This design was run with modified .lib files in place of the original ASAP7 PDK's. Gate delays, capacitances and power were changed (see the excerpt below), so these are not the results of the original ASAP7. The PDK's .lef, .gds and wire RC files are unchanged.

--- config.mk ---
export PLATFORM = asap7
export DESIGN_NAME = stepper_step_sequencer
export DESIGN_NICKNAME = d
export VERILOG_FILES = /design/src/rtl/stepper_step_sequencer.sv
export SDC_FILE = /design/constraint.sdc
export NUM_CORES = 1
export LEC_CHECK = 0
export BUFFER_PORTS_ARGS = -buffer_cell BUFx4_ASAP7_75t_R
export CAP_MARGIN = 20
export CELL_PAD_IN_SITES_DETAIL_PLACEMENT = 2
export CELL_PAD_IN_SITES_GLOBAL_PLACEMENT = 2
export CORE_MARGIN = 3
export CORE_UTILIZATION = 36
export CORNER = WC
export DETAILED_ROUTE_END_ITERATION = 10
export MAX_ROUTING_LAYER = M5
export PLACE_DENSITY = 0.95
export SLEW_MARGIN = 40
export SYNTH_ARGS = -nofsm -noshare
export SYNTH_HDL_FRONTEND = slang
export SYNTH_SLANG_ARGS = --single-unit
export WC_NLDM_LIB_FILES = /design/modified/asap7sc7p5t_AO_RVT_SS_nldm_211120.lib /design/modified/asap7sc7p5t_INVBUF_RVT_SS_nldm_220122.lib /design/modified/asap7sc7p5t_OA_RVT_SS_nldm_211120.lib /design/modified/asap7sc7p5t_SIMPLE_RVT_SS_nldm_211120.lib /design/modified/asap7sc7p5t_SEQ_RVT_SS_nldm_220123.lib
--- constraint.sdc ---
# times in ps, capacitances in fF
create_clock -name clk -period 1550 [get_ports clk]
set_clock_uncertainty 5 [all_clocks]
set_input_delay 155 -clock clk [delete_from_list [all_inputs] [get_ports clk]]
set_output_delay 155 -clock clk [all_outputs]
set_load 0.5 [all_outputs]
--- src/rtl/stepper_step_sequencer.sv ---
// Stepper phase sequencer: walks a 4-coil, 8-entry phase table once per elapsed
// step delay, in full/half-step, either direction, counted or continuous.
module stepper_step_sequencer #(
  parameter bit HOLD_TORQUE = 1'b1,
  parameter int CNT_W       = 16
) (
  input  logic             clk,
  input  logic             reset,
  input  logic             go,
  input  logic             stop,
  input  logic             dir,
  input  logic             half_step,
  input  logic [CNT_W-1:0] num_steps,
  input  logic [7:0]       step_delay,
  input  logic             delay_done,
  output logic             dly_start,
  output logic             dly_enable,
  output logic [7:0]       dly_value,
  output logic [3:0]       coils,
  output logic             busy,
  output logic             step_pulse,
  output logic             done_pulse,
  output logic [CNT_W-1:0] remaining,
  output logic [2:0]       fsm_state
);

  typedef enum logic [2:0] {
    IDLE = 3'd0,
    LOAD = 3'd1,
    WAIT = 3'd2,
    STEP = 3'd3,
    DONE = 3'd4
  } state_t;

  state_t     state, state_nx;
  logic [2:0] idx;
  logic [2:0] idx_step;
  logic       run_dir, run_half, run_cont;

  function automatic logic [3:0] phase_of(input logic [2:0] i);
    case (i)
      3'd0:    phase_of = 4'b1000;
      3'd1:    phase_of = 4'b1100;
      3'd2:    phase_of = 4'b0100;
      3'd3:    phase_of = 4'b0110;
      3'd4:    phase_of = 4'b0010;
      3'd5:    phase_of = 4'b0011;
      3'd6:    phase_of = 4'b0001;
      default: phase_of = 4'b1001;
    endcase
  endfunction

  // 3-bit index arithmetic gives the mod-8 wrap for free.
  assign idx_step = run_dir ? idx + (run_half ? 3'd1 : 3'd2)
                            : idx - (run_half ? 3'd1 : 3'd2);

  // Valid/ready-free control: go is a one-cycle request honoured only in IDLE,
  // stop is a level abort, delay_done is a level seen only while in WAIT.
  always_comb begin
    state_nx   = state;
    dly_start  = 1'b0;
    dly_enable = 1'b0;
    step_pulse = 1'b0;
    done_pulse = 1'b0;
    case (state)
      IDLE: if (go && !stop) state_nx = LOAD;
      LOAD: begin
        dly_start = 1'b1;
        state_nx  = stop ? IDLE : WAIT;
      end
      WAIT: begin
        dly_enable = 1'b1;
        if (stop)            state_nx = IDLE;
        else if (delay_done) state_nx = STEP;
      end
      STEP: begin
        step_pulse = 1'b1;
        if (stop)                                          state_nx = IDLE;
        else if (!run_cont && remaining == CNT_W'(1))      state_nx = DONE;
        else                                               state_nx = LOAD;
      end
      DONE: begin
        done_pulse = 1'b1;
        state_nx   = IDLE;
      end
      default: state_nx = IDLE;
    endcase
  end

  always_ff @(posedge clk or posedge reset) begin
    if (reset) begin
      state     <= IDLE;
      idx       <= 3'd0;
      remaining <= '0;
      dly_value <= 8'd0;
      run_dir   <= 1'b0;
      run_half  <= 1'b0;
      run_cont  <= 1'b0;
    end else begin
      state <= state_nx;
      if (state == IDLE && go && !stop) begin
        run_dir   <= dir;
        run_half  <= half_step;
        run_cont  <= (num_steps == '0);
        dly_value <= step_delay;
        remaining <= num_steps;
      end
      if (state == STEP) begin
        idx <= idx_step;
        if (!run_cont && remaining != '0) remaining <= remaining - CNT_W'(1);
      end
    end
  end

  assign busy      = (state != IDLE);
  assign fsm_state = state;
  assign coils     = (HOLD_TORQUE || busy) ? phase_of(idx) : 4'b0000;

endmodule

--- asap7_excerpts/config.mk ---
# Excerpt of asap7/config.mk
# A value set with ?= is a default, which the design's own settings replace.
export DONT_USE_CELLS          = *x1p*_ASAP7* *xp*_ASAP7*
export DONT_USE_CELLS          += SDF* ICG*
export IO_PLACER_H             ?= M4
export IO_PLACER_V             ?= M5
export MIN_ROUTING_LAYER       ?= M2
export MIN_CLK_ROUTING_LAYER   ?= M4
export MAX_ROUTING_LAYER       ?= M7
--- asap7_excerpts/tech.lef ---
# Excerpt of asap7/lef/asap7_tech_1x_201209.lef
LAYER M2
  TYPE ROUTING ;
  DIRECTION HORIZONTAL ;
  WIDTH 0.018 ;
  PITCH 0.045 0.036 ;
END M2
LAYER M3
  TYPE ROUTING ;
  DIRECTION VERTICAL ;
  PITCH 0.036 ;
  WIDTH 0.018 ;
END M3
LAYER M4
  TYPE ROUTING ;
  DIRECTION HORIZONTAL ;
  PITCH 0.048 ;
  WIDTH 0.024 ;
END M4
LAYER M5
  TYPE ROUTING ;
  DIRECTION VERTICAL ;
  PITCH 0.048 ;
  WIDTH 0.024 ;
END M5
LAYER M6
  TYPE ROUTING ;
  DIRECTION HORIZONTAL ;
  PITCH 0.064 ;
  WIDTH 0.032 ;
END M6
LAYER M7
  TYPE ROUTING ;
  DIRECTION VERTICAL ;
  PITCH 0.064 ;
  WIDTH 0.032 ;
  TYPE ROUTING ;
  DIRECTION VERTICAL ;
END M7
# Excerpt of asap7/lef/asap7sc7p5t_28_R_1x_220121a.lef
SITE asap7sc7p5t
  CLASS CORE ;
  SIZE 0.054 BY 0.270 ;
END asap7sc7p5t
--- asap7_excerpts/setRC.tcl ---
# Excerpt of asap7/setRC.tcl
# kohm/um and fF/um, for estimates until the routed wires are extracted.
set_layer_rc -layer M2 -resistance 4.62311E-02 -capacitance 1.84542E-01
set_layer_rc -layer M3 -resistance 3.63251E-02 -capacitance 1.53955E-01
set_layer_rc -layer M4 -resistance 2.03083E-02 -capacitance 1.89434E-01
set_layer_rc -layer M5 -resistance 1.93005E-02 -capacitance 1.71593E-01
set_layer_rc -layer M6 -resistance 1.18619E-02 -capacitance 1.76146E-01
set_layer_rc -layer M7 -resistance 1.25311E-02 -capacitance 1.47030E-01
set_wire_rc -signal -resistance 3.23151E-02 -capacitance 1.73323E-01
set_wire_rc -clock -resistance 5.13971E-02 -capacitance 1.44549E-01
--- asap7_excerpts/modified/cells.lib ---
/* modified .lib (not the original values) */
/* Excerpt of the modified library that the flow read. Cells: for some kinds of gate, the type with
   the most instances after synthesis of the first run. It also covers part of the worst setup path
   after layout of the first run. Some of that path's arcs have their delay table, with only the
   index points near the path's slews and loads. Where several tables fit an arc's edges, the
   slowest sets its delay; tables that set no delay on this path are left out. Further tables are
   examples, with their first few index points only. Units and nominal conditions, the same in each
   file, are given once. Everything else is left out. */
/* /design/modified/asap7sc7p5t_AO_RVT_SS_nldm_211120.lib (modified) */
library (asap7sc7p5t_AO_RVT_SS_nldm_211120) {
  delay_model : table_lookup;
  capacitive_load_unit (1,ff);
  leakage_power_unit : "1pW";
  time_unit : "1ps";
  voltage_unit : "1V";
  input_threshold_pct_fall : 50;
  input_threshold_pct_rise : 50;
  nom_voltage : 0.63;
  output_threshold_pct_fall : 50;
  output_threshold_pct_rise : 50;
  slew_lower_threshold_pct_fall : 10;
  slew_lower_threshold_pct_rise : 10;
  slew_upper_threshold_pct_fall : 90;
  slew_upper_threshold_pct_rise : 90;
  lu_table_template (delay_template_7x7_x1) {
    variable_1 : input_net_transition;
    variable_2 : total_output_net_capacitance;
  }
  cell (AOI21x1_ASAP7_75t_R) {
    area : 0.11664;
    leakage_power () {
      value : 1790.68;
    }
    pin (Y) {
      direction : output;
      function : "(!A1 * !B) + (!A2 * !B)";
      max_capacitance : 23.04;
      timing () {
        related_pin : "A1";
        timing_sense : negative_unate;
        timing_type : combinational;
        cell_rise (delay_template_7x7_x1) {
          index_1 ("5, 10");
          index_2 ("0.36, 0.72, 1.44");
          values ( \
            "12.5263, 15.0828, 20.0052", \
            "13.7627, 16.3379, 21.3315" \
          );
        }
      }
    }
    pin (A1) {
      direction : input;
      capacitance : 1.41035;
      rise_capacitance : 1.39851;
      fall_capacitance : 1.41035;
    }
    pin (A2) {
      direction : input;
      capacitance : 1.21293;
      rise_capacitance : 1.21293;
      fall_capacitance : 1.20985;
    }
    pin (B) {
      direction : input;
      capacitance : 1.4609;
      rise_capacitance : 1.4609;
      fall_capacitance : 1.45801;
    }
  }
}
/* /design/modified/asap7sc7p5t_INVBUF_RVT_SS_nldm_220122.lib (modified) */
library (asap7sc7p5t_INVBUF_RVT_SS_nldm_211120) {
  lu_table_template (delay_template_7x7_x1) {
    variable_1 : input_net_transition;
    variable_2 : total_output_net_capacitance;
  }
  power_lut_template (power_template_7x7_x1) {
    variable_1 : input_transition_time;
    variable_2 : total_output_net_capacitance;
  }
  cell (BUFx2_ASAP7_75t_R) {
    area : 0.0729;
    leakage_power () {
      value : 1904.76;
    }
    pin (Y) {
      direction : output;
      function : "A";
      max_capacitance : 92.16;
    }
    pin (A) {
      direction : input;
      capacitance : 0.54702;
      rise_capacitance : 0.54702;
      fall_capacitance : 0.546885;
    }
  }
  cell (BUFx3_ASAP7_75t_R) {
    area : 0.08748;
    pin (Y) {
      direction : output;
      function : "A";
      max_capacitance : 92.16;
      timing () {
        related_pin : "A";
        timing_sense : positive_unate;
        timing_type : combinational;
        cell_fall (delay_template_7x7_x1) {
          index_1 ("20, 40, 80");
          index_2 ("2.88, 5.76, 11.52");
          values ( \
            "48.2059, 56.3478, 70.7488", \
            "58.1808, 66.3533, 80.7484", \
            "73.9017, 82.4321, 97.1487" \
          );
        }
      }
    }
    pin (A) {
      direction : input;
      capacitance : 0.634724;
      rise_capacitance : 0.634668;
      fall_capacitance : 0.634724;
    }
  }
  cell (INVx1_ASAP7_75t_R) {
    area : 0.04374;
    leakage_power () {
      value : 396.008;
    }
    pin (Y) {
      direction : output;
      function : "!A";
      max_capacitance : 46.08;
      internal_power () {
        related_pin : "A";
        rise_power (power_template_7x7_x1) {
          index_1 ("5, 10, 20");
          index_2 ("0.72, 1.44, 2.88");
          values ( \
            "0.0910845, 0.0924906, 0.0934902", \
            "0.0884807, 0.0904849, 0.0916632", \
            "0.0854972, 0.0868829, 0.0883595" \
          );
        }
      }
    }
    pin (A) {
      direction : input;
      capacitance : 0.81606;
      rise_capacitance : 0.81606;
      fall_capacitance : 0.815138;
    }
  }
  cell (INVx3_ASAP7_75t_R) {
    area : 0.0729;
    pin (Y) {
      direction : output;
      function : "!A";
      max_capacitance : 92.16;
      timing () {
        related_pin : "A";
        timing_sense : negative_unate;
        timing_type : combinational;
        cell_fall (delay_template_7x7_x1) {
          index_1 ("40, 80, 160");
          index_2 ("2.88, 5.76");
          values ( \
            "30.4473, 40.9113", \
            "41.0143, 56.1814", \
            "55.5837, 76.8277" \
          );
        }
      }
    }
    pin (A) {
      direction : input;
      capacitance : 2.31546;
      rise_capacitance : 2.31546;
      fall_capacitance : 2.31212;
    }
  }
}
/* /design/modified/asap7sc7p5t_OA_RVT_SS_nldm_211120.lib (modified) */
library (asap7sc7p5t_OA_RVT_SS_nldm_211120) {
  lu_table_template (delay_template_7x7_x1) {
    variable_1 : input_net_transition;
    variable_2 : total_output_net_capacitance;
  }
  power_lut_template (power_template_7x7_x1) {
    variable_1 : input_transition_time;
    variable_2 : total_output_net_capacitance;
  }
  cell (OA21x2_ASAP7_75t_R) {
    area : 0.10206;
    leakage_power () {
      value : 2820.12;
    }
    pin (Y) {
      direction : output;
      function : "(A1 * B) + (A2 * B)";
      max_capacitance : 92.16;
      timing () {
        related_pin : "B";
        timing_sense : positive_unate;
        timing_type : combinational;
        when : "(A1 * !A2)";
        cell_rise (delay_template_7x7_x1) {
          index_1 ("80, 160");
          index_2 ("1.44, 2.88, 5.76");
          values ( \
            "73.6312, 82.6892, 98.3739", \
            "91.9, 101.372, 117.331" \
          );
        }
      }
      internal_power () {
        related_pin : "B";
        when : "(!A1 * A2)";
        rise_power (power_template_7x7_x1) {
          index_1 ("5, 10, 20");
          index_2 ("1.44, 2.88, 5.76");
          values ( \
            "0.0949813, 0.0991537, 0.103041", \
            "0.0936523, 0.0976778, 0.101632", \
            "0.0914077, 0.095053, 0.0990019" \
          );
        }
      }
    }
    pin (A1) {
      direction : input;
      capacitance : 0.584826;
      rise_capacitance : 0.579497;
      fall_capacitance : 0.584826;
    }
    pin (A2) {
      direction : input;
      capacitance : 0.618933;
      rise_capacitance : 0.618933;
      fall_capacitance : 0.618045;
    }
    pin (B) {
      direction : input;
      capacitance : 0.606033;
      rise_capacitance : 0.606033;
      fall_capacitance : 0.599124;
    }
  }
  cell (OA222x2_ASAP7_75t_R) {
    area : 0.17496;
    pin (Y) {
      direction : output;
      function : "(A1 * B1 * C1) + (A1 * B1 * C2) + (A1 * B2 * C1) + (A1 * B2 * C2) + (A2 * B1 * C1) + (A2 * B1 * C2) + (A2 * B2 * C1) + (A2 * B2 * C2)";
      max_capacitance : 92.16;
      timing () {
        related_pin : "C1";
        timing_sense : positive_unate;
        timing_type : combinational;
        when : "(!A1 * A2 * !B1 * B2 * !C2)";
        cell_rise (delay_template_7x7_x1) {
          index_1 ("20, 40");
          index_2 ("1.44, 2.88, 5.76");
          values ( \
            "79.7798, 90.4222, 107.884", \
            "85.8625, 96.4663, 113.936" \
          );
        }
      }
    }
    pin (A1) {
      direction : input;
      capacitance : 0.624376;
      rise_capacitance : 0.623776;
      fall_capacitance : 0.624376;
    }
    pin (A2) {
      direction : input;
      capacitance : 0.574114;
      rise_capacitance : 0.56995;
      fall_capacitance : 0.574114;
    }
    pin (B1) {
      direction : input;
      capacitance : 0.573381;
      rise_capacitance : 0.573381;
      fall_capacitance : 0.568137;
    }
    pin (B2) {
      direction : input;
      capacitance : 0.523995;
      rise_capacitance : 0.523995;
      fall_capacitance : 0.523231;
    }
    pin (C1) {
      direction : input;
      capacitance : 0.577326;
      rise_capacitance : 0.577326;
      fall_capacitance : 0.570975;
    }
    pin (C2) {
      direction : input;
      capacitance : 0.543037;
      rise_capacitance : 0.543037;
      fall_capacitance : 0.541283;
    }
  }
  cell (OAI21x1_ASAP7_75t_R) {
    area : 0.11664;
    pin (Y) {
      direction : output;
      function : "(!A1 * !A2) + (!B)";
      max_capacitance : 46.08;
      timing () {
        related_pin : "A1";
        timing_sense : negative_unate;
        timing_type : combinational;
        cell_rise (delay_template_7x7_x1) {
          index_1 ("40, 80, 160");
          index_2 ("2.88, 5.76, 11.52");
          values ( \
            "60.2245, 88.2471, 143.822", \
            "78.1909, 108.525, 163.576", \
            "101.644, 141.393, 203.996" \
          );
        }
      }
    }
    pin (A1) {
      direction : input;
      capacitance : 1.17219;
      rise_capacitance : 1.17219;
      fall_capacitance : 1.16107;
    }
    pin (A2) {
      direction : input;
      capacitance : 0.996778;
      rise_capacitance : 0.996778;
      fall_capacitance : 0.994649;
    }
    pin (B) {
      direction : input;
      capacitance : 1.33102;
      rise_capacitance : 1.32997;
      fall_capacitance : 1.33102;
    }
  }
}
/* /design/modified/asap7sc7p5t_SIMPLE_RVT_SS_nldm_211120.lib (modified) */
library (asap7sc7p5t_SIMPLE_RVT_SS_nldm_211120) {
  lu_table_template (delay_template_7x7_x1) {
    variable_1 : input_net_transition;
    variable_2 : total_output_net_capacitance;
  }
  cell (AND3x1_ASAP7_75t_R) {
    area : 0.08748;
    leakage_power () {
      value : 1643.5;
    }
    pin (Y) {
      direction : output;
      function : "(A * B * C)";
      max_capacitance : 46.08;
      timing () {
        related_pin : "A";
        timing_sense : positive_unate;
        timing_type : combinational;
        cell_rise (delay_template_7x7_x1) {
          index_1 ("5, 10");
          index_2 ("0.72, 1.44");
          values ( \
            "43.3664, 51.2554", \
            "45.0034, 52.8458" \
          );
        }
      }
    }
    pin (A) {
      direction : input;
      capacitance : 0.817515;
      rise_capacitance : 0.815099;
      fall_capacitance : 0.817515;
    }
    pin (B) {
      direction : input;
      capacitance : 0.761588;
      rise_capacitance : 0.761588;
      fall_capacitance : 0.747956;
    }
    pin (C) {
      direction : input;
      capacitance : 0.760411;
      rise_capacitance : 0.760411;
      fall_capacitance : 0.744145;
    }
  }
  cell (FAx1_ASAP7_75t_R) {
    area : 0.20412;
    leakage_power () {
      value : 3132.74;
    }
    pin (CON) {
      direction : output;
      function : "(!A * !B) + (!A * !CI) + (!B * !CI)";
      max_capacitance : 46.08;
      timing () {
        related_pin : "A";
        timing_sense : negative_unate;
        timing_type : combinational;
        cell_rise (delay_template_7x7_x1) {
          index_1 ("5, 10, 20");
          index_2 ("0.72, 1.44");
          values ( \
            "36.8606, 48.6527", \
            "39.0138, 50.8419", \
            "42.817, 54.6872" \
          );
        }
      }
    }
    pin (SN) {
      direction : output;
      function : "(A * B * !CI) + (A * !B * CI) + (!A * B * CI) + (!A * !B * !CI)";
      max_capacitance : 46.08;
    }
    pin (A) {
      direction : input;
      capacitance : 2.55576;
      rise_capacitance : 2.55576;
      fall_capacitance : 2.55074;
    }
    pin (B) {
      direction : input;
      capacitance : 2.79645;
      rise_capacitance : 2.7949;
      fall_capacitance : 2.79645;
    }
    pin (CI) {
      direction : input;
      capacitance : 2.12207;
      rise_capacitance : 2.11508;
      fall_capacitance : 2.12207;
    }
  }
  cell (NAND2x1_ASAP7_75t_R) {
    area : 0.08748;
    leakage_power () {
      value : 836.318;
    }
    pin (Y) {
      direction : output;
      function : "(!A) + (!B)";
      max_capacitance : 46.08;
      timing () {
        related_pin : "A";
        timing_sense : negative_unate;
        timing_type : combinational;
        cell_rise (delay_template_7x7_x1) {
          index_1 ("5, 10, 20");
          index_2 ("0.72, 1.44, 2.88");
          values ( \
            "20.0779, 26.4444, 38.909", \
            "22.2834, 28.7045, 41.2208", \
            "27.0285, 33.4107, 45.9274" \
          );
        }
      }
    }
    pin (A) {
      direction : input;
      capacitance : 1.11913;
      rise_capacitance : 1.11913;
      fall_capacitance : 1.07983;
    }
    pin (B) {
      direction : input;
      capacitance : 1.11858;
      rise_capacitance : 1.11847;
      fall_capacitance : 1.11858;
    }
  }
  cell (NOR2x1_ASAP7_75t_R) {
    area : 0.08748;
    leakage_power () {
      value : 1176.7;
    }
    pin (Y) {
      direction : output;
      function : "(!A * !B)";
      max_capacitance : 46.08;
      timing () {
        related_pin : "A";
        timing_sense : negative_unate;
        timing_type : combinational;
        cell_rise (delay_template_7x7_x1) {
          index_1 ("5, 10");
          index_2 ("0.72, 1.44, 2.88");
          values ( \
            "22.7299, 30.3095, 45.3034", \
            "25.3902, 33.0261, 48.0816" \
          );
        }
      }
    }
    pin (A) {
      direction : input;
      capacitance : 1.14705;
      rise_capacitance : 1.11397;
      fall_capacitance : 1.14705;
    }
    pin (B) {
      direction : input;
      capacitance : 1.1659;
      rise_capacitance : 1.1659;
      fall_capacitance : 1.1638;
    }
  }
  cell (OR2x2_ASAP7_75t_R) {
    area : 0.08748;
    leakage_power () {
      value : 1256.16;
    }
    pin (Y) {
      direction : output;
      function : "(A) + (B)";
      max_capacitance : 92.16;
    }
    pin (A) {
      direction : input;
      capacitance : 0.648057;
      rise_capacitance : 0.636561;
      fall_capacitance : 0.648057;
    }
    pin (B) {
      direction : input;
      capacitance : 0.666945;
      rise_capacitance : 0.666945;
      fall_capacitance : 0.665567;
    }
  }
  cell (OR4x1_ASAP7_75t_R) {
    area : 0.10206;
    pin (Y) {
      direction : output;
      function : "(A) + (B) + (C) + (D)";
      max_capacitance : 46.08;
      timing () {
        related_pin : "A";
        timing_sense : positive_unate;
        timing_type : combinational;
        cell_fall (delay_template_7x7_x1) {
          index_1 ("10, 20, 40");
          index_2 ("2.88, 5.76");
          values ( \
            "70.4339, 87.974", \
            "72.219, 89.8048", \
            "77.3003, 94.8591" \
          );
        }
      }
    }
    pin (A) {
      direction : input;
      capacitance : 0.758964;
      rise_capacitance : 0.758964;
      fall_capacitance : 0.755103;
    }
    pin (B) {
      direction : input;
      capacitance : 0.698536;
      rise_capacitance : 0.689769;
      fall_capacitance : 0.698536;
    }
    pin (C) {
      direction : input;
      capacitance : 0.693019;
      rise_capacitance : 0.682187;
      fall_capacitance : 0.693019;
    }
    pin (D) {
      direction : input;
      capacitance : 0.719176;
      rise_capacitance : 0.705949;
      fall_capacitance : 0.719176;
    }
  }
  cell (TIEHIx1_ASAP7_75t_R) {
    area : 0.04374;
    leakage_power () {
      value : 1.20752;
    }
    pin (H) {
      direction : output;
      function : "1";
    }
  }
  cell (XNOR2x2_ASAP7_75t_R) {
    area : 0.16038;
    leakage_power () {
      value : 3739.15;
    }
    pin (Y) {
      direction : output;
      function : "(A * B) + (!A * !B)";
      max_capacitance : 92.16;
      timing () {
        related_pin : "A";
        timing_sense : positive_unate;
        timing_type : combinational;
        when : "B";
        cell_rise (delay_template_7x7_x1) {
          index_1 ("5, 10, 20");
          index_2 ("1.44, 2.88, 5.76");
          values ( \
            "31.5814, 37.4097, 47.4801", \
            "32.892, 38.7224, 48.7938", \
            "35.4752, 41.2949, 51.3694" \
          );
        }
      }
    }
    pin (A) {
      direction : input;
      capacitance : 1.29916;
      rise_capacitance : 1.29798;
      fall_capacitance : 1.29916;
    }
    pin (B) {
      direction : input;
      capacitance : 1.23666;
      rise_capacitance : 1.23666;
      fall_capacitance : 1.11405;
    }
  }
}
/* /design/modified/asap7sc7p5t_SEQ_RVT_SS_nldm_220123.lib (modified) */
library (asap7sc7p5t_SEQ_RVT_SS_nldm_220123) {
  lu_table_template (delay_template_7x7) {
    variable_1 : input_net_transition;
    variable_2 : total_output_net_capacitance;
  }
  power_lut_template (passive_power_template_7x1) {
    variable_1 : input_transition_time;
  }
  cell (DFFASRHQNx1_ASAP7_75t_R) {
    area : 0.37908;
    leakage_power () {
      value : 2843.12;
    }
    pin (QN) {
      direction : output;
      function : "IQN";
      max_capacitance : 46.08;
      timing () {
        related_pin : "CLK";
        timing_sense : non_unate;
        timing_type : rising_edge;
        cell_rise (delay_template_7x7) {
          index_1 ("40, 80, 160");
          index_2 ("1.44, 2.88, 5.76");
          values ( \
            "143.109, 163.191, 196.451", \
            "159.35, 179.435, 212.695", \
            "182.333, 202.397, 235.635" \
          );
        }
      }
    }
    pin (CLK) {
      direction : input;
      capacitance : 0.499079;
      rise_capacitance : 0.499079;
      fall_capacitance : 0.498405;
      internal_power () {
        when : "(!D * !RESETN * !SETN * !QN)";
        rise_power (passive_power_template_7x1) {
          index_1 ("5, 10");
          values ( \
            "0.195287, 0.19384" \
          );
        }
      }
    }
    pin (D) {
      direction : input;
      capacitance : 0.606983;
      rise_capacitance : 0.606983;
      fall_capacitance : 0.599947;
    }
    pin (RESETN) {
      direction : input;
      capacitance : 0.809629;
      rise_capacitance : 0.809629;
      fall_capacitance : 0.806226;
    }
    pin (SETN) {
      direction : input;
      capacitance : 1.18037;
      rise_capacitance : 1.18037;
      fall_capacitance : 1.17978;
    }
    ff (IQN,IQNN) {
      clear : "!SETN";
      clocked_on : "CLK";
      next_state : "!D";
      preset : "!RESETN";
    }
  }
}
The following results are with the modified .lib, not the original.
Cells and area after synthesis of the first run, for the excerpt's cell types.
Cells by type: INVx1 (number 38, area of all instances 1.662 um2); DFFASRHQNx1 (number 33, area of all instances 12.510 um2); OA21x2 (number 21, area of all instances 2.143 um2); OR2x2 (number 13, area of all instances 1.137 um2); AOI21x1 (number 12, area of all instances 1.400 um2); AND3x1 (number 12, area of all instances 1.050 um2); OAI21x1 (number 10, area of all instances 1.166 um2); OR4x1 (number 7, area of all instances 0.714 um2); NAND2x1 (number 7, area of all instances 0.612 um2); BUFx2 (number 7, area of all instances 0.510 um2); XNOR2x2 (number 3, area of all instances 0.481 um2); BUFx3 (number 3, area of all instances 0.262 um2); NOR2x1 (number 2, area of all instances 0.175 um2); FAx1 (number 1, area of all instances 0.204 um2); OA222x2 (number 1, area of all instances 0.175 um2); INVx3 (number 1, area of all instances 0.073 um2); TIEHIx1 (number 1, area of all instances 0.044 um2); types not in the excerpt (17) (number 45, area of all instances 5.030 um2); total (number 217, area of all instances 29.350 um2).

Worst setup path after layout of the first run, arc by arc. Loads are pin plus wire capacitance. Wire resistance can move a delay away from a plain table lookup.

Kind: register to register. Launch clock arrival: 119.7 ps.

Arcs: DFFASRHQNx1 (arc CLK -> QN, transitions rise -> rise, input wire delay 0.0 ps, slew at the input 76.7 ps, load capacitance 3.71 fF, cell delay 187.5 ps); BUFx2 (arc A -> Y, transitions rise -> rise, input wire delay 0.3 ps, slew at the input 111.6 ps, load capacitance 3.22 fF, cell delay 85.2 ps); BUFx2 (arc A -> Y, transitions rise -> rise, input wire delay 0.2 ps, slew at the input 46.0 ps, load capacitance 3.53 fF, cell delay 65.7 ps); INVx3 (arc A -> Y, transitions rise -> fall, input wire delay 0.5 ps, slew at the input 46.4 ps, load capacitance 3.53 fF, cell delay 34.6 ps); OR4x1 (arc A -> Y, transitions fall -> fall, input wire delay 0.2 ps, slew at the input 36.6 ps, load capacitance 5.26 fF, cell delay 90.7 ps); BUFx3 (arc A -> Y, transitions fall -> fall, input wire delay 0.4 ps, slew at the input 76.0 ps, load capacitance 5.39 fF, cell delay 79.3 ps); OAI21x1 (arc A1 -> Y, transitions fall -> rise, input wire delay 0.8 ps, slew at the input 40.5 ps, load capacitance 3.28 fF, cell delay 64.3 ps); BUFx2 (arc A -> Y, transitions rise -> rise, input wire delay 0.1 ps, slew at the input 94.0 ps, load capacitance 9.53 fF, cell delay 109.9 ps); OA21x2 (arc B -> Y, transitions rise -> rise, input wire delay 0.2 ps, slew at the input 111.1 ps, load capacitance 0.74 fF, cell delay 76.3 ps); OA222x2 (arc C1 -> Y, transitions rise -> rise, input wire delay 0.1 ps, slew at the input 25.4 ps, load capacitance 0.73 fF, cell delay 76.1 ps).

Arrival time: 992.1 ps. Required time: 1625.1 ps. Path slack: 633.1 ps.

The following results are with the modified .lib, not the original.
==> results of run 1 <==
==> power by group <==
part,internal [mW],leakage (nW),switching (mW)
logic,0.0169,328,0.0193
registers,0.0247,58.8,0.00872
clock network,0.00238,8.21,0.00766
total,0.0441,395,0.0357
==> cell type report <==
cell class,instances,area (um2),share of cell area
well taps,64,1.866,0.04651
tie cells,33,1.443,0.03597
multi-input cells,131,13.88,0.3459
clock buffers,7,0.5540,0.01381
inverters,39,1.764,0.04397
clock inverters,1,0.07290,0.001817
repair buffers,83,8.034,0.2002
flip-flops and latches,33,12.51,0.3118
==> cell families (layout without fill, tap and decap cells) <==
logic type,count (synthesis),count (layout)
flops,33,33
compound gates,65,65
simple gates,62,62
other cells,1,33
buf+inv,52,130
fa+ha+maj,1,1
xor+xnor,3,3
==> metrics by stage <==
step                      setup WS [ps]  hold WS, ps  std cells  area, um2
final                             633.1        58.83        391      40.12
after global routing              608.9        50.26        391      40.12
after CTS                         642.1        57.03        387      39.82
after detailed placement          655.3        142.5        379      39.19
after global placement            712.4        141.5        369      38.42
after floorplan                   881.5        134.4        249      30.75
==> synth_stat cells (4+ instances only) <==
master,count,area [um2]
OR2x2,13,1.137
OR4x1,7,0.7144
NAND2x1,7,0.6124
AO21x1,8,0.6998
OR3x1,4,0.3499
OA211x2,5,0.5832
AND4x1,4,0.4082
AOI21x1,12,1.400
OAI21x1,10,1.166
OA21x2,21,2.143
INVx1,38,1.662
DFFASRHQNx1,33,12.51
AO32x1,4,0.4666
AND3x1,12,1.050
AND2x2,6,0.5249
BUFx2,7,0.5103
==> per-layer routing <==
metal / vias up / track usage / routed length (um)
M7: - / - / 0
M6: 0 / - / 0
M5: 0 / 0.01664 / 49
M4: 37 / 0.02569 / 93
M3: 130 / 0.09923 / 448
M2: 1371 / 0.09526 / 348
M1: 920 / - / -
==> sequential cells by signal (all words and copies together) (netlist names) <==
signal and cells:
dly_value 8, idx 3, remaining 16, run_dir 1
run_cont 1, run_half 1, fsm_state 3
==> worst min-delay path by stage <==
stage                   from       endpoint  slack [ps]
2_1_floorplan       run_cont       run_cont         134
6_report       num_steps[15]  remaining[15]          59
5_1_grt        num_steps[15]  remaining[15]          50
3_3_place_gp        run_cont       run_cont         141
3_5_place_dp        run_cont       run_cont         142
4_1_cts        num_steps[15]  remaining[15]          57
==> worst register-to-register path, stage by stage (launching register included) <==
cell	delay, ps
DFFASRHQNx1	188
BUFx2	85
BUFx2	66
INVx3	35
OR4x1	91
BUFx3	80
OAI21x1	65
BUFx2	110
OA21x2	76
OA222x2	76
==> impl_metrics.ini, run 1 <==
[power_and_ir_drop]
total_power_mw = 0.08010
p_per_area_nw_per_um2 = 1996
total_leakage_power_nw = 394.6
vdd_drop_max_uv = 432.0

[run_status]
status = completed

[clock_network]
clkSlewWorstSetupHoldPaths_ps = 81
htreeDepth = 2
cts-root-buf = BUFx2
cts_resized = 0
clock-sinks = 33
clk_latency_ps = 122
cts_hold_buf = 0
cts_tree = built
cts_buffers = 5
cts_setup_buffers = 0
clockBufferDepth = 2

[timing]
setup_viol = 0
fin_crit_sh = 0.5916
maxSlewHeadroom = 0.4459
fin_setup_tns_ps = 0
drv_slew = 0
fmax_mhz = 1091
layout_min_cycle_time_ps = 916.9
tightestPinTransition_ps = 177.3
rsz0062_at_grt = false
hold_violations = 0

[route]
drt_iter0_drc = 28
via_per_inst = 6.286
drcViolationCount = 0
vias = 2458
firstDrtPassIters = 2
wl_per_cell_um = 2.404
finalWirelength_um = 940
ant_nets = 0

[global_route]
grt_remaining_overflow = 0
grt_use_total = 0.06333
grt_pass1_wl_um = 1413
grt_pass1_vias = 2473
grt_start_max_net_pins = 24

[critical_path]
max_stage_delay_ps = 188
crit_chain = BUFx2 -> BUFx2 -> INVx3 -> OR4x1 -> BUFx3 -> OAI21x1 -> BUFx2 -> OA21x2 -> OA222x2
crit_required_ps = 1625
startpoint = fsm_state[2]
reg2reg_depth = 9
endpoint = remaining[3]
path_buf_inv = 5
start_kind = flop
reg2reg_slack_ps = 633
r2r_end = remaining[3]
slowest_stage = DFFASRHQNx1
end_kind = flop
cp_common_cell = BUFx2
cp.depth = 9
path_max_fanout = 8
r2r_start = fsm_state[2]
critPathKind = flop to flop
arrival_ps = 992
crit_family = buffers and inverters

[finish]
area_delta_synth_final_pct = 36.71
insertedDiodeCount = 0
fillers = 545
layout.nets = 358
drive_gt1_frac = 0.4495
mostFrequentLayoutCells = 66 x BUFx4, 37 x INVx1, 33 x DFFASRHQNx1, 33 x TIEHIx1, 21 x OA21x2
finish.utilization = 0.5181
final_common_cell = BUFx4

[synthesis]
synthesis.area_um2 = 29.35
yosysWarnings = 1
yosys_register_bits = 33
yosysSeqAreaShare = 0.4262
synth_ff_type = DFFASRHQNx1
synth_comb_area_leader = compound AO/OA/AOI/OAI gates
synth_compound_area_frac = 0.2454
synthAdderAreaFrac = 0.006955
synthSimpleGateAreaFrac = 0.2042
syn-mean-instance-area_um2 = 0.1353
async_reset_ff_frac = 1.000
synth_xor_area_frac = 0.01639
syn_inst = 217
ys_types = 34

[floorplanning]
initial_core_util = 0.3790
die_w_um = 15.03
io_pins = 67
coreArea_um2 = 77.45
design.die.area_um2 = 225.9
rows = 32
fp.dieH_um = 15.03

[placed_design]
place.gp.congestion = 0.5448
dp_hpwl_um = 767.5
portBuffers = 66

[hold_path]
hold_depth = 2
hold_class = input port to flop

[run]
drv_cap = 0
(Power assumes the default switching activity.)
==> run 2, diff against run 1 <==
--- a/config.mk
+++ b/config.mk
@@ -10,11 +10,11 @@
 export CELL_PAD_IN_SITES_DETAIL_PLACEMENT = 2
 export CELL_PAD_IN_SITES_GLOBAL_PLACEMENT = 2
 export CORE_MARGIN = 3
-export CORE_UTILIZATION = 36
+export CORE_UTILIZATION = 30
 export CORNER = WC
 export DETAILED_ROUTE_END_ITERATION = 10
 export MAX_ROUTING_LAYER = M5
-export PLACE_DENSITY = 0.95
+export PLACE_DENSITY = 0.88
 export SLEW_MARGIN = 40
 export SYNTH_ARGS = -nofsm -noshare
 export SYNTH_HDL_FRONTEND = slang
==> constraint.sdc (replaced) <==
# times in ps, capacitances in fF
create_clock -name clk -period 775 [get_ports clk]
set_clock_uncertainty 5 [all_clocks]
set_input_delay 77.5 -clock clk [delete_from_list [all_inputs] [get_ports clk]]
set_output_delay 77.5 -clock clk [all_outputs]
set_load 0.5 [all_outputs]
The following results are with the modified .lib, not the original.
==> impl_metrics.ini, run 2 (synthesized netlist as in run 1, its figures left out) <==
[run_status]
status = completed

[timing]
tightestPinTransition_ps = 169.7
maxSlewHeadroom = 0.4697
fin_crit_sh = 0.9548
drv_slew = 0
layout_min_cycle_time_ps = 740.0
rsz0062_at_grt = false
hold_violations = 0
fmax_mhz = 1351
holdWs_ps = 9.983
setup_viol = 0

[power_and_ir_drop]
total_leakage_power_nw = 415.3
p_per_area_nw_per_um2 = 3842
total_power_mw = 0.1599
vdd_drop_max_uv = 1167

[critical_path]
startpoint = fsm_state[2]
reg2reg_depth = 8
reg2reg_slack_ps = 35
critPathKind = flop to flop
start_kind = flop
end_kind = flop
arrival_ps = 852
crit_required_ps = 887
endpoint = remaining[9]
path_max_fanout = 9
r2r_end = remaining[9]
r2r_start = fsm_state[2]

[finish]
layout.nets = 376
instances_no_fill = 414
top_regs = remaining: 16 flops, dly_value: 8 flops
drive_gt1_frac = 0.4826
area_delta_synth_final_pct = 41.83
mostFrequentLayoutCells = 66 x BUFx4, 37 x INVx1, 37 x BUFx2
final_common_cell = BUFx4
insertedDiodeCount = 0
largest_reg_flops = 16
top_register = remaining

[clock_network]
cts_tree = built
clkSlewWorstSetupHoldPaths_ps = 72
cts-root-buf = BUFx2
cts_buffers = 5
clk_latency_ps = 118
clock-sinks = 33
clockBufferDepth = 2
htreeDepth = 2

[global_route]
grt_start_max_net_pins = 21
grt_use_total = 0.05693
grt_remaining_overflow = 0
grt_pass1_vias = 2534
grt_pass1_wl_um = 1394

[placed_design]
dp_hpwl_um = 757.3
placed_cells = 390
portBuffers = 66
place.gp.congestion = 0.5399

[hold_path]
hold_depth = 2
hold_class = input port to flop

[floorplanning]
io_pins = 67
rows = 35
die_w_um = 15.89
initial_core_util = 0.3160
design.die.area_um2 = 252.5
fp.dieH_um = 15.89
coreArea_um2 = 92.87

[route]
via_per_inst = 6.065
ant_nets = 0
vias = 2511
drt_iter0_drc = 28
firstDrtPassIters = 4
wl_per_cell_um = 2.220
drcViolationCount = 0
finalWirelength_um = 919

[run]
drv_cap = 0
## run 2: changes by cell type in the layout (fill, tap and decap cells not counted)
cell and change:
BUFx2 +18, AND4x1 -1, AND4x2 +1, BUFx3 -1, BUFx6f +1, INVx3 -1
OR4x1 -1, OR4x2 +1
## run 2: critical path: stages (launching register included)
cell,delay [ps]
DFFASRHQNx1,178
INVx3,48
OR4x2,96
BUFx6f,65
NOR2x1,78
BUFx3,82
BUFx2,61
OAI21x1,30
OA211x2,93
## run 2: how the worst min path moves through the flow
stage             startpoint       endpoint
2_1_floorplan  num_steps[15]  remaining[15]
3_3_place_gp   num_steps[15]  remaining[15]
3_5_place_dp   num_steps[15]  remaining[15]
4_1_cts            half_step       run_half
5_1_grt         num_steps[0]   remaining[0]
6_report        num_steps[0]   remaining[0]
## run 2: where the power goes
group | switching, mW | internal (mW) | leakage, nW
clock | 0.0138 | 0.00428 | 7.62
sequential | 0.0115 | 0.0495 | 58.8
combinational | 0.0450 | 0.0354 | 349
total | 0.0703 | 0.0892 | 415
## run 2: cell type report
type / count / area (um2)
clock buffers: 7 / 0.5540
fillers: 612 / 51.25
inverters: 39 / 1.764
multi-input cells: 131 / 13.91
flip-flops and latches: 33 / 12.51
well taps: 70 / 2.041
tie cells: 33 / 1.443
repair buffers: 101 / 9.404
## run 2: routing by layer
layer,GRT usage,wire length (um),share of wire,vias up
M3,0.08721,430,0.47,137
M4,0.02482,102,0.11,39
M6,-,0,0,0
M5,0.01548,58,0.063,0
M7,-,0,0,-
M2,0.08589,328,0.36,1380
M1,-,-,-,955
## run 2: what timing repair did
action,4_1_cts,5_1_grt
gates resized for setup,0,3
hold endpoints to repair,22,2
setup buffers,6,4
hold buffers,4,2
endpoints found under the setup margin,2,3
gates cloned,0,0
## run 2: stage by stage
| step | setup TNS (ps) | setup WS [ps] | util | instance area, um2 |
|---|---|---|---|---|
| 6_report | 0 | 35.02 | 0.4482 | 41.63 |
| 5_1_grt | 0 | 11.00 | 0.4482 | 41.63 |
| 4_1_cts | 0 | 2.907 | 0.4422 | 41.07 |
| 3_5_place_dp | -23.01 | -23.01 | 0.4283 | 39.77 |
| 3_3_place_gp | 0 | 21.90 | 0.4259 | 39.56 |
| 2_1_floorplan | 0 | 106.5 | - | 30.75 |
==> run 3, diff against run 2 <==
==> constraint.sdc (replaced) <==
# times in ps, capacitances in fF
create_clock -name clk -period 775 [get_ports clk]
set_clock_uncertainty 5 [all_clocks]
set_input_delay 38.75 -clock clk [delete_from_list [all_inputs] [get_ports clk]]
set_output_delay 38.75 -clock clk [all_outputs]
set_load 0.5 [all_outputs]
The following results are with the modified .lib, not the original.
==> impl_metrics.ini, run 3 (synthesized netlist as in run 1, its figures left out) <==
[route]
drcViolationCount = 0
route.m4.wl_um = 94
ant_nets = 0
firstDrtPassIters = 4
via_per_inst = 6.005
vias = 2660
finalWirelength_um = 975
wl_m3_um = 484
drt_iter0_drc = 17
wl_per_cell_um = 2.201
wl_m2_um = 346

[clock_network]
clockBufferDepth = 2
clock-sinks = 33
cts-root-buf = BUFx2
cts_buffers = 5
htreeDepth = 2
clk_latency_ps = 119
cts_tree = built
clkSlewWorstSetupHoldPaths_ps = 72

[timing]
maxSlewHeadroom = 0.4702
fmax_mhz = 1357
fin_crit_sh = 0.9510
tightestPinTransition_ps = 169.5
hold_violations = 0
finalWorstSetupSlack_ps = 37.96
rsz0062_at_grt = false
drv_slew = 0
fin_setup_tns_ps = 0
setup_viol = 0
layout_min_cycle_time_ps = 737.0

[global_route]
grt_use_total = 0.06036
grt_remaining_overflow = 0
grt_pass1_wl_um = 1489
grt_pass1_vias = 2735
grt_start_max_net_pins = 21

[run_status]
status = completed

[critical_path]
path_buf_inv = 2
reg2reg_depth = 7
end_kind = flop
crit_family = compound AO/OA/AOI/OAI gates
crit_chain = BUFx2 -> NAND3x1 -> OR3x2 -> OAI21x1 -> BUFx3 -> AO21x1 -> OA211x2
r2r_start = fsm_state[2]
r2r_end = remaining[14]
crit_required_ps = 890
critPathKind = flop to flop
slowest_stage = DFFASRHQNx1
arrival_ps = 852
reg2reg_slack_ps = 38
max_stage_delay_ps = 187
start_kind = flop
path_max_fanout = 12
cp.depth = 7

[finish]
final_common_cell = BUFx2
drive_gt1_frac = 0.5228
mostFrequentLayoutCells = 67 x BUFx2, 66 x BUFx4, 37 x INVx1
layout.nets = 405
top_regs = remaining: 16 flops, dly_value: 8 flops
finish.utilization = 0.4713
final_area_um2 = 43.77
insertedDiodeCount = 0
area_delta_synth_final_pct = 49.13
largest_reg_flops = 16
top_register = remaining

[run]
drv_cap = 0

[placed_design]
placed_area_um2 = 39.77
dp_hpwl_um = 757.3
portBuffers = 66
place.gp.congestion = 0.5399
dpl_worst_slack_ps = -23.01

[hold_path]
hold_end = remaining[0]
hold_start = num_steps[0]
hold_depth = 3
hold_class = input port to flop

[floorplanning]
coreArea_um2 = 92.87
rows = 35
design.die.area_um2 = 252.5
initial_core_util = 0.3160
fp.dieH_um = 15.89
io_pins = 67
die_w_um = 15.89

[power_and_ir_drop]
p_per_area_nw_per_um2 = 3703
vdd_drop_max_uv = 1177
total_leakage_power_nw = 443.2
## run 3: changes by cell type in the layout (fill, tap and decap cells not counted), sizes merged
cell,delta
BUF,+29
## run 3: power breakdown
part / internal, mW / switching (mW)
Clock: 0.00428 / 0.0140
Combinational: 0.0363 / 0.0461
Sequential: 0.0495 / 0.0115
## run 3: worst min-delay path, cell delays in order
cell and delay, ps:
BUFx2 33, BUFx4 58, OA21x2 57
## run 3: stage by stage
stage                     hold WS (ps)  power [mW]  std cells
after floorplan                  38.47      0.1142        249
after global placement           97.45      0.1400        387
after detailed placement         97.57      0.1420        390
after CTS                        5.476      0.1626        436
after global routing             1.577      0.1715        443
final                            10.33      0.1621        443
## run 3: final cells by class
| cell class | instances | area [um2] |
|---|---|---|
| multi-input combinational | 131 | 13.95 |
| inverter | 39 | 1.764 |
| tie | 33 | 1.443 |
| clock buffer | 7 | 0.5540 |
| tap | 70 | 2.041 |
| fill | 629 | 49.11 |
| sequential | 33 | 12.51 |
| timing repair buffer | 130 | 11.50 |
## run 3: repair_timing
action                     in CTS  in global routing
hold buffers                   32                  2
hold endpoints to repair       46                  2
setup buffers                   7                  4
setup endpoints to repair       2                  2
resized for setup               0                  2
pin swaps                       0                  1
## run 3: how the worst max path moves through the flow
| stage | startpoint | endpoint | slack [ps] |
|---|---|---|---|
| 3_3_place_gp | fsm_state[2] | remaining[0] | 22 |
| 3_5_place_dp | fsm_state[2] | remaining[9] | -23 |
| 5_1_grt | fsm_state[2] | remaining[14] | 13 |
| 6_report | fsm_state[2] | remaining[14] | 38 |
| 4_1_cts | run_cont | remaining[9] | 3 |
| 2_1_floorplan | remaining[0] | remaining[9] | 107 |
## run 3: layer usage
| layer | track usage | part of all wire |
|---|---|---|
| M6 | - | 0 |
| M4 | 0.02513 | 0.096 |
| M5 | 0.01404 | 0.051 |
| M3 | 0.09795 | 0.50 |
| M7 | - | 0 |
| M2 | 0.08781 | 0.35 |
